$ cat src/rtl/led_p2s_ctrl_pkg.sv
// Shared definitions for the LED parallel-to-serial sequencer:
// the state encoding and the default frame geometry.
package led_p2s_ctrl_pkg;

  typedef enum logic [1:0] {
    IDLE     = 2'd0,
    SHIFT_LO = 2'd1,
    SHIFT_HI = 2'd2,
    LATCH    = 2'd3
  } state_e;

  localparam int DEF_DATA_W  = 16;
  localparam int DEF_CLK_DIV = 2;

endpackage

$ cat src/rtl/led_p2s_ctrl_p2s_shreg.sv
// Parallel-load, left-shifting register feeding the LED serial data pin.
// Load wins over shift; the vacated LSB fills with zero.
module p2s_shreg #(
  parameter int W = 16
) (
  input  logic         clk,
  input  logic         rst,
  input  logic         load,
  input  logic         shift,
  input  logic [W-1:0] d,
  output logic [W-1:0] q
);

  logic [W-1:0] q_r;

  // Shift register state: load, shift or hold.
  always_ff @(posedge clk or posedge rst) begin
    if (rst) begin
      q_r <= {W{1'b0}};
    end else if (load) begin
      q_r <= d;
    end else if (shift) begin
      q_r <= {q_r[W-2:0], 1'b0};
    end else begin
      q_r <= q_r;
    end
  end

  assign q = q_r;

endmodule

$ cat src/rtl/led_p2s_ctrl.sv
// LED frame sequencer: captures a pattern on start, clocks it out MSB-first
// on a divided serial clock, then strobes the driver output latch.
module led_p2s_ctrl
  import led_p2s_ctrl_pkg::*;
#(
  parameter int DATA_W  = DEF_DATA_W,
  parameter int CLK_DIV = DEF_CLK_DIV
) (
  input  logic              clk,
  input  logic              rst,
  input  logic              start,
  input  logic [DATA_W-1:0] par_data,
  output logic              busy,
  output logic              done,
  output logic              sclk,
  output logic              sdata,
  output logic              latch
);

  localparam int DIV_W = $clog2(CLK_DIV) + 1;
  localparam int BIT_W = $clog2(DATA_W);
  localparam logic [DIV_W-1:0] DIV_LAST = DIV_W'(CLK_DIV - 1);
  localparam logic [BIT_W-1:0] BIT_LAST = BIT_W'(DATA_W - 1);

  state_e            state_r, state_nxt_s;
  logic [DIV_W-1:0]  div_cnt_r, div_nxt_s;
  logic [BIT_W-1:0]  bit_cnt_r, bit_nxt_s;
  logic              load_s, shift_s, div_end_s, done_nxt_s;
  logic              busy_r, done_r, sclk_r, latch_r;
  logic [DATA_W-1:0] shreg_q_s;

  assign div_end_s = (div_cnt_r == DIV_LAST);

  // Next-state, counter and shift-control decode.
  always_comb begin
    state_nxt_s = state_r;
    div_nxt_s   = div_cnt_r;
    bit_nxt_s   = bit_cnt_r;
    load_s      = 1'b0;
    shift_s     = 1'b0;
    case (state_r)
      IDLE: begin
        if (start) begin
          state_nxt_s = SHIFT_LO;
          div_nxt_s   = {DIV_W{1'b0}};
          bit_nxt_s   = {BIT_W{1'b0}};
          load_s      = 1'b1;
        end else begin
          state_nxt_s = IDLE;
        end
      end
      SHIFT_LO: begin
        if (div_end_s) begin
          state_nxt_s = SHIFT_HI;
          div_nxt_s   = {DIV_W{1'b0}};
        end else begin
          div_nxt_s   = div_cnt_r + DIV_W'(1);
        end
      end
      SHIFT_HI: begin
        if (div_end_s) begin
          div_nxt_s = {DIV_W{1'b0}};
          if (bit_cnt_r == BIT_LAST) begin
            state_nxt_s = LATCH;
          end else begin
            // shifting on the sclk fall keeps sdata stable for the whole high phase
            state_nxt_s = SHIFT_LO;
            bit_nxt_s   = bit_cnt_r + BIT_W'(1);
            shift_s     = 1'b1;
          end
        end else begin
          div_nxt_s = div_cnt_r + DIV_W'(1);
        end
      end
      LATCH: begin
        if (div_end_s) begin
          state_nxt_s = IDLE;
          div_nxt_s   = {DIV_W{1'b0}};
        end else begin
          div_nxt_s   = div_cnt_r + DIV_W'(1);
        end
      end
      default: begin
        state_nxt_s = IDLE;
        div_nxt_s   = {DIV_W{1'b0}};
        bit_nxt_s   = {BIT_W{1'b0}};
      end
    endcase
    done_nxt_s = (state_r == LATCH) && (state_nxt_s == IDLE);
  end

  // State, counters and pin registers; pins are decoded from the next state.
  always_ff @(posedge clk or posedge rst) begin
    if (rst) begin
      state_r   <= IDLE;
      div_cnt_r <= {DIV_W{1'b0}};
      bit_cnt_r <= {BIT_W{1'b0}};
      busy_r    <= 1'b0;
      done_r    <= 1'b0;
      sclk_r    <= 1'b0;
      latch_r   <= 1'b0;
    end else begin
      state_r   <= state_nxt_s;
      div_cnt_r <= div_nxt_s;
      bit_cnt_r <= bit_nxt_s;
      busy_r    <= (state_nxt_s != IDLE);
      done_r    <= done_nxt_s;
      sclk_r    <= (state_nxt_s == SHIFT_HI);
      latch_r   <= (state_nxt_s == LATCH);
    end
  end

  p2s_shreg #(.W(DATA_W)) u_shreg (
    .clk   (clk),
    .rst   (rst),
    .load  (load_s),
    .shift (shift_s),
    .d     (par_data),
    .q     (shreg_q_s)
  );

  assign busy  = busy_r;
  assign done  = done_r;
  assign sclk  = sclk_r;
  assign latch = latch_r;
  assign sdata = shreg_q_s[DATA_W-1];

endmodule
$ cat config.mk
export PLATFORM = asap7
export DESIGN_NAME = led_p2s_ctrl
export DESIGN_NICKNAME = d
export VERILOG_FILES = /design/src/rtl/led_p2s_ctrl_pkg.sv /design/src/rtl/led_p2s_ctrl_p2s_shreg.sv /design/src/rtl/led_p2s_ctrl.sv
export SDC_FILE = /design/constraint.sdc
export NUM_CORES = 1
export LEC_CHECK = 0
export BUFFER_PORTS_ARGS = -buffer_cell BUFx2_ASAP7_75t_R
export CAP_MARGIN = 10
export CORE_ASPECT_RATIO = 0.8
export CORE_MARGIN = 3
export CORE_UTILIZATION = 51
export CORNER = BC
export DETAILED_ROUTE_END_ITERATION = 10
export PLACE_DENSITY = 0.76
export SYNTH_ARGS = -nofsm -noshare
export SYNTH_HDL_FRONTEND = slang
export SYNTH_SLANG_ARGS = --single-unit
$ cat constraint.sdc
# times in ps, capacitances in fF
create_clock -name clk -period 180 [get_ports clk]
set_input_delay 36 -clock clk [delete_from_list [all_inputs] [get_ports clk]]
set_output_delay 36 -clock clk [all_outputs]
set_load 10 [all_outputs]
### After elaboration in Yosys (flattened, before gate mapping)

Index checks and enable logic that the tools add are counted.

| cells by class | value |
|---|---|
| add/subtract/negate cells | 2 |
| mux-type cells | 20 |
| equality and inequality tests | 10 |
| reductions and logical operators | 8 |

Operator list:

| operator | number |
|---|---|
| two-way mux 16 bit | 2 |
| two-way mux 2 bit | 6 |
| two-way mux 4 bit | 3 |
| == test 2 bit (second input constant) | 4 |
| case mux 2 bit (4 select lines) | 1 |
| case mux 4 bit (2 select lines) | 1 |
| two-way mux 1 bit | 6 |
| inequality test 2 bit (second input constant) | 3 |
| nonzero test 2 bit | 3 |
| adder 4 x 1 -> 4 bit (second input constant) | 1 |
| == test 2 x 1 -> 1 bit (second input constant) | 2 |
| == test 4 bit (second input constant) | 1 |
| logical NOT 2 bit | 2 |
| case mux 2 bit (2 select lines) | 1 |
| AND reduction 4 bit | 1 |
| OR reduction 3 bit | 1 |
| adder 2 x 1 -> 2 bit (second input constant) | 1 |
| logical AND 1 bit | 1 |

| storage, ports and cells | value |
|---|---|
| bits in registers | 28 |
| output and inout port bits | 5 |
| logic and storage cells | 48 |

### Logic depth before layout (Yosys ltp)

Gate-level depths: netlist of run 1.

| logic depth | value |
|---|---|
| word-level depth | 6 |
| mapped depth | 7 |

### Cells and area by module

Synthesis of run 1 repeated with hierarchy kept, for this count alone.

| unflattened totals | value |
|---|---|
| cell total of the unflattened synthesis | 155 |
| area total of the unflattened synthesis | 21.695 µm² |

By module, submodules not included:

| module | cells an instance | area an instance (µm²) | instances |
|---|---|---|---|
| p2s_shreg | 87 | 12.233 | 1 |
| led_p2s_ctrl | 68 | 9.462 | 1 |

### Least setup slack after synthesis of run 1

No wires, ideal clock.

| timing path | value |
|---|---|
| path kind | register to register |
| start point | register bit_cnt_r[0] |
| end point | register u_shreg.q_r[15] (netlist: u_shreg.q[15]) |
| period minus slack after synthesis | 179.5 ps |
| data arrival time | 164.5 ps |
| setup slack | 0.5 ps |
| cell stages (with the launch flop) | 7 |
| required time | 165.0 ps |
| path through | DFFASRHQNx1 > OR3x1 > OR4x1 > BUFx6f > BUFx12f > OA211x2 > AOI21x1 |

| on the way | value |
|---|---|
| longest elaborated chain between the ends | 5 |

RTL lines:

| item | RTL line | text |
|---|---|---|
| start, declared | led_p2s_ctrl.sv:27 | `logic [BIT_W-1:0] bit_cnt_r, bit_nxt_s;` |
| start signal, assigned | led_p2s_ctrl.sv:97 | `bit_cnt_r <= {BIT_W{1'b0}};` |
| start signal, assigned | led_p2s_ctrl.sv:105 | `bit_cnt_r <= bit_nxt_s;` |
| == test 4 bit | led_p2s_ctrl.sv:63 | `if (bit_cnt_r == BIT_LAST) begin` |
| two-way mux 1 bit | led_p2s_ctrl.sv:63 |  |
| two-way mux 1 bit | led_p2s_ctrl.sv:61 | `if (div_end_s) begin` |
| two-way mux 1 bit | led_p2s_ctrl.sv:41 | `case (state_r)` |
| nonzero test 2 bit (no line) | -- |  |
| end signal, assigned | led_p2s_ctrl_p2s_shreg.sv:19 | `q_r <= {W{1'b0}};` |
| end signal, assigned | led_p2s_ctrl_p2s_shreg.sv:23 | `q_r <= {q_r[W-2:0], 1'b0};` |
| end signal, assigned | led_p2s_ctrl_p2s_shreg.sv:25 | `q_r <= q_r;` |
| end, declared | led_p2s_ctrl_p2s_shreg.sv:14 | `logic [W-1:0] q_r;` |

Every way passes these cells.
A chain may end at the register's enable or synchronous reset.

### Worst setup path after layout of run 1

| timing path | value |
|---|---|
| start point | register bit_cnt_r[1] |
| end point | register u_shreg.q_r[14] (netlist: u_shreg.q[14]) |

The elaborated chain is that of the path after synthesis.

==> impl_metrics.ini, run 1 <==
[run_status]
outcome = completed

[setup_path]
reg2reg_slack_ps = 0.4
worstSetupPathType = reg -> reg
r2r_start = bit_cnt_r[1]
worstPathBufferInverterCount = 1
cp_slowest_cell = DFFASRHQNx1
cp.arrival_ps = 205
crit_path_end_kind = register
crit_start = bit_cnt_r[1]
cpLargestDelayFamily = simple AND/OR/NAND/NOR gates
crit_fanout = 7
worstPathCellList = OR3x1 -> OR4x1 -> BUFx3 -> OA211x2 -> AOI21x1
cp-start-kind = register
cp_data_required_time_ps = 205
cpPeakStageDelay_ps = 49

[clocking]
clk_latency_ps = 40
cts_sinks = 28
clk_path_buf_depth = 2
cts-root-buf = BUFx2
cts.htree.levels = 1
holdBufCountCts = 0
cts_buffers = 3
cts_tree = built
clk_pin_slew_ps = 36

[timing]
final.setup.tns_ps = 0
whs_ps = 7.81
finalHoldViolations = 0
rsz0062_at_grt = true
finalWorstPathRequiredPeriod_ps = 180
finalSetupViolCount = 0
finClkSkew_ps = 5.69
relSlewSlack_pct = 78.5
slew_violations = 0
fmax_mhz = 5570
timing.final.crit_share_pct = 99.8
tightest_slew_ps = 68.9

[pwr]
p_comb_share_pct = 59.7
seqPwrFrac_pct = 31.6
switching_share_pct = 41.6
switchingPower_uw = 559
cellLeakagePower_nw = 16.8
power_density_nw_per_um2 = 43500
internal_power_uw = 787
peakVddDrop_v = 0.0154
pwr-share-clk_pct = 8.8

[yosys]
ys_seq_area_share_pct = 43.2
synth_common_cells = AOI21x1, INVx1, DFFASRHQNx1
synthArstFlopShare_pct = 100
synth-seq-cells = 28
synth_warnings = 1
ys_types = 30
synth.area.top_cells = DFFASRHQNx1, AOI21x1, OA211x2, INVx1, AND4x1
synth_cells = 170
synth_top_area_share_pct = 43.2
syn-cell-area_um2 = 24.6
syn_area_per_cell_um2 = 0.145
yosys.area.top_type = DFFASRHQNx1
yosys_most_used_dff = DFFASRHQNx1

[place]
postPlaceCellArea_um2 = 29.4
placed_cells = 275
gp_congestion = 0.502
io_buffers = 23
dp_hpwl_um = 402

[routing]
m2Wirelength_um = 173
drtIter0Drc = 58
wl_m4_um = 61
antenna_left = 0
dr.pass1.iters = 3
drc = 0
routed_wl_um = 512
wl_per_cell_um = 1.77
vias_per_cell = 6.33
wl_m3_um = 242
via_count = 1829

[final_layout]
num_antenna_cells = 0
areaGrowthSynthToFinish_pct = 26.1
fin_area_um2 = 31.0
stdcell_count = 289
nNetsFinal = 265
drive_gt1_share_pct = 40.4
final_util_pct = 67.5

[global_routing]
grt_pass1_wl_um = 834
grt_max_degree = 29
grt_pass1_vias = 1705
track_usage_pct = 3.71
grt_overflow = 0

[floorplanning]
die_x_um = 13.8
start_util_pct = 53.6
core_um2 = 45.9
rows = 22
io_pins = 24
design.die.area_um2 = 168
fp.dieH_um = 12.2

[min_path]
hold_path.class = in -> reg
worstHoldStart = par_data[0]

[run]
max-cap-violations = 0
[routing by layer]
layer,GRT usage (%),up-vias,share of wire (%)
M1,-,712,-
M2,7.88,985,34
M3,6.89,113,47
M4,1.82,19,12
M5,1.53,0,6.8
M6,0,0,0
M7,0,-,0
[cells in the final DEF (no fill, tap or decap), types with 2 or more instances in the layout]
cell / n
INVx1: 30
BUFx6f: 6
AND3x1: 2
OA21x2: 3
OR3x1: 4
BUFx2: 26
BUFx3: 27
TIEHIx1: 28
AOI21x1: 30
NAND2x1: 2
OR4x1: 2
DFFASRHQNx1: 28
OA211x2: 17
BUFx4f: 4
AND2x2: 2
AND4x1: 9
AND4x2: 8
AO21x1: 4
[cell families (layout without fill, tap and decap cells)]
group | after synthesis | count (layout) | synth area share, %
other | 1 | 28 | 0.178
XOR/XNOR | 1 | 1 | 0.653
AO/OA/AOI/OAI | 59 | 59 | 27.9
AND/OR/NAND/NOR | 34 | 34 | 14.9
buffers and inverters | 47 | 95 | 13.2
flip-flops | 28 | 28 | 43.2
[metrics by stage]
step	worst slack, ps	total power [mW]
2_1_floorplan	0.452	1.04
3_3_place_gp	2.24	1.16
3_5_place_dp	-0.146	1.17
4_1_cts	-0.859	1.32
5_1_grt	-3.41	1.39
6_report	0.422	1.35
[power groups by stage]
stage	combinational [mW]	sequential, mW	clock (mW)
2_1_floorplan	0.619	0.421	0
3_3_place_gp	0.726	0.431	0
3_5_place_dp	0.739	0.434	0
4_1_cts	0.779	0.425	0.119
5_1_grt	0.839	0.430	0.124
6_report	0.803	0.425	0.118
[final timing paths]
kind | endpoint | cells after the start
worst max-delay path | u_shreg.q[14] | 5
worst min-delay path | u_shreg.q[0] | 2
worst max register to register | u_shreg.q[14] | 5
worst min register to register | u_shreg.q[14] | 1
max in group asynchronous | state_r[1] | 3
min in group asynchronous | u_shreg.q[9] | 3
[state kept, by name (all words and copies together) (netlist names)]
signal,flops
state_r,2
busy,1
sclk,1
done,1
u_shreg.q,16
div_cnt_r,2
latch,1
bit_cnt_r,4
[final cells by class]
| class | count | area, um^2 |
|---|---|---|
| Tap cell | 44 | 1.28 |
| Sequential cell | 28 | 10.6 |
| Inverter | 31 | 1.37 |
| Tie cell | 28 | 1.22 |
| Fill cell | 228 | 14.9 |
| Clock buffer | 4 | 0.394 |
| Timing Repair Buffer | 60 | 5.38 |
| Multi-Input combinational cell | 94 | 10.7 |
[timing repair]
item / CTS / global route
pin swaps: 3 / 4
setup buffers: 8 / 2
resized for setup: 1 / 7
setup endpoints to repair: 16 / 17
No activity file was read; power rests on OpenSTA's default activity.
==> inputs of run 2 (changes only) <==
--- a/config.mk
+++ b/config.mk
@@ -6,13 +6,13 @@
 export NUM_CORES = 1
 export LEC_CHECK = 0
 export BUFFER_PORTS_ARGS = -buffer_cell BUFx2_ASAP7_75t_R
-export CAP_MARGIN = 10
 export CORE_ASPECT_RATIO = 0.8
 export CORE_MARGIN = 3
 export CORE_UTILIZATION = 51
 export CORNER = BC
 export DETAILED_ROUTE_END_ITERATION = 10
-export PLACE_DENSITY = 0.76
+export MAX_ROUTING_LAYER = M5
+export PLACE_DENSITY = 0.73
 export SYNTH_ARGS = -nofsm -noshare
 export SYNTH_HDL_FRONTEND = slang
 export SYNTH_SLANG_ARGS = --single-unit
==> constraint.sdc (replaced) <==
# times in ps, capacitances in fF
create_clock -name clk -period 169 [get_ports clk]
set_input_delay 33.8 -clock clk [delete_from_list [all_inputs] [get_ports clk]]
set_output_delay 33.8 -clock clk [all_outputs]
set_load 10 [all_outputs]
==> impl_metrics.ini, run 2 (synthesis gave the netlist of run 1 again) <==
[setup_path]
worstSetupPathType = reg -> reg
cp.arrival_ps = 205
crit_path_end_kind = register
reg2reg_slack_ps = -11
r2r_start = bit_cnt_r[1]
crit_fanout = 18
cp_data_required_time_ps = 194
crit_start = bit_cnt_r[1]
cp-start-kind = register

[timing]
timing.final.crit_share_pct = 106
slew_violations = 0
worst_slack_ps = -10.9
relSlewSlack_pct = 78.7
finalHoldViolations = 0
finalWorstPathRequiredPeriod_ps = 180
finalSetupViolCount = 18
whs_ps = 5.96
fmax_mhz = 5560
finClkSkew_ps = 3.77
rsz0062_at_grt = true
tightest_slew_ps = 68.2

[final_layout]
register_area_um2 = 10.6
nNetsFinal = 265
drive_gt1_share_pct = 41.2
num_antenna_cells = 0
fillers = 252
largest_reg_flops = 16
fin_area_um2 = 31.1
most-common-layout-cells = AOI21x1, INVx1, DFFASRHQNx1, TIEHIx1, BUFx3
multiInputGateArea_um2 = 10.7
layout_commonest_cell = AOI21x1
areaGrowthSynthToFinish_pct = 26.8

[clocking]
cts_tree = built
clk_path_buf_depth = 2
holdBufCountCts = 0
clk_latency_ps = 38
clk_pin_slew_ps = 32
cts_buffers = 3
cts_sinks = 28
cts-root-buf = BUFx2
cts.htree.levels = 1

[routing]
antenna_left = 0
wl_m3_um = 240
vias_per_cell = 6.50
wl_m4_um = 65
dr.pass1.iters = 4
m2Wirelength_um = 171
routed_wl_um = 519
wl_per_cell_um = 1.80
via_count = 1878
drc = 0
drtIter0Drc = 49

[floorplanning]
start_util_pct = 53.6
core_um2 = 45.9
rows = 22
design.die.area_um2 = 168
die_x_um = 13.8
fp.dieH_um = 12.2
io_pins = 24

[global_routing]
grt_overflow = 0
grt_pass1_wl_um = 862
grt_pass1_vias = 1793
track_usage_pct = 4.96
grt_max_degree = 29

[pwr]
peakVddDrop_v = 0.0140
fin_total_pwr_mw = 1.45
power_density_nw_per_um2 = 46600
cellLeakagePower_nw = 17.1

[place]
dp_hpwl_um = 404
io_buffers = 23
gp_congestion = 0.621
dp_slack_ps = -5.21
postPlaceCellArea_um2 = 29.9

[run_status]
violations = negative setup slack
outcome = finished, violations left

[min_path]
hold_path.class = in -> reg
worstHoldStart = par_data[0]

[run]
max-cap-violations = 0
[run 2: changes by cell type in the layout (fill, tap and decap cells not counted)]
cell / previous run / this run
INVx4: 0 / 1
INVx2: 1 / 2
INVx1: 30 / 28
BUFx4f: 4 / 0
BUFx6f: 6 / 10
[run 2: final timing paths]
kind / depth (start not counted) / endpoint
worst max-delay path: 5 / u_shreg.q[3]
worst min register to register: 1 / u_shreg.q[4]
worst min-delay path: 2 / u_shreg.q[0]
min in group asynchronous: 3 / u_shreg.q[14]
max in group asynchronous: 3 / state_r[1]
worst max register to register: 5 / u_shreg.q[3]
[run 2: worst max-delay path: stages (launching register included)]
cell,delay (ps)
DFFASRHQNx1,49
OR3x1,26
OR4x1,31
BUFx6f,20
OA211x2,29
AOI21x1,9
[run 2: stage by stage]
stage | cells | setup TNS [ps] | util [%]
after floorplan | 197 | -97.4 | -
after global placement | 277 | -34.4 | 65.3
after detailed placement | 277 | -69.1 | 65.3
after CTS | 288 | -87.2 | 67.5
after global routing | 289 | -193 | 67.9
final | 289 | -129 | 67.9
[run 2: area by class of cell]
| type | count | area share (%) |
|---|---|---|
| inverter | 31 | 4.59 |
| clock buffer | 4 | 1.26 |
| tie | 28 | 3.93 |
| sequential | 28 | 34.1 |
| timing repair buffer | 60 | 17.6 |
| tap | 44 | 4.12 |
| multi-input combinational | 94 | 34.4 |
[run 2: per-layer routing]
metal	GRT usage, %	vias up	share of wire (%)
M2	8.05	1029	33
M6	-	0	0
M1	-	712	-
M5	1.96	0	8.1
M7	-	-	0
M4	1.85	20	13
M3	6.87	117	46
[run 2: repair_timing]
action | CTS | global route
pin swaps | 2 | 3
endpoints found under the setup margin | 17 | 20
resized for setup | 2 | 2
setup buffers | 7 | 1
[run 2: report_power, final]
part,total [mW],switching [mW],internal [mW]
sequential,0.451,0.0719,0.379
combinational,0.878,0.457,0.421
clock,0.123,0.0716,0.0511
total,1.45,0.600,0.852
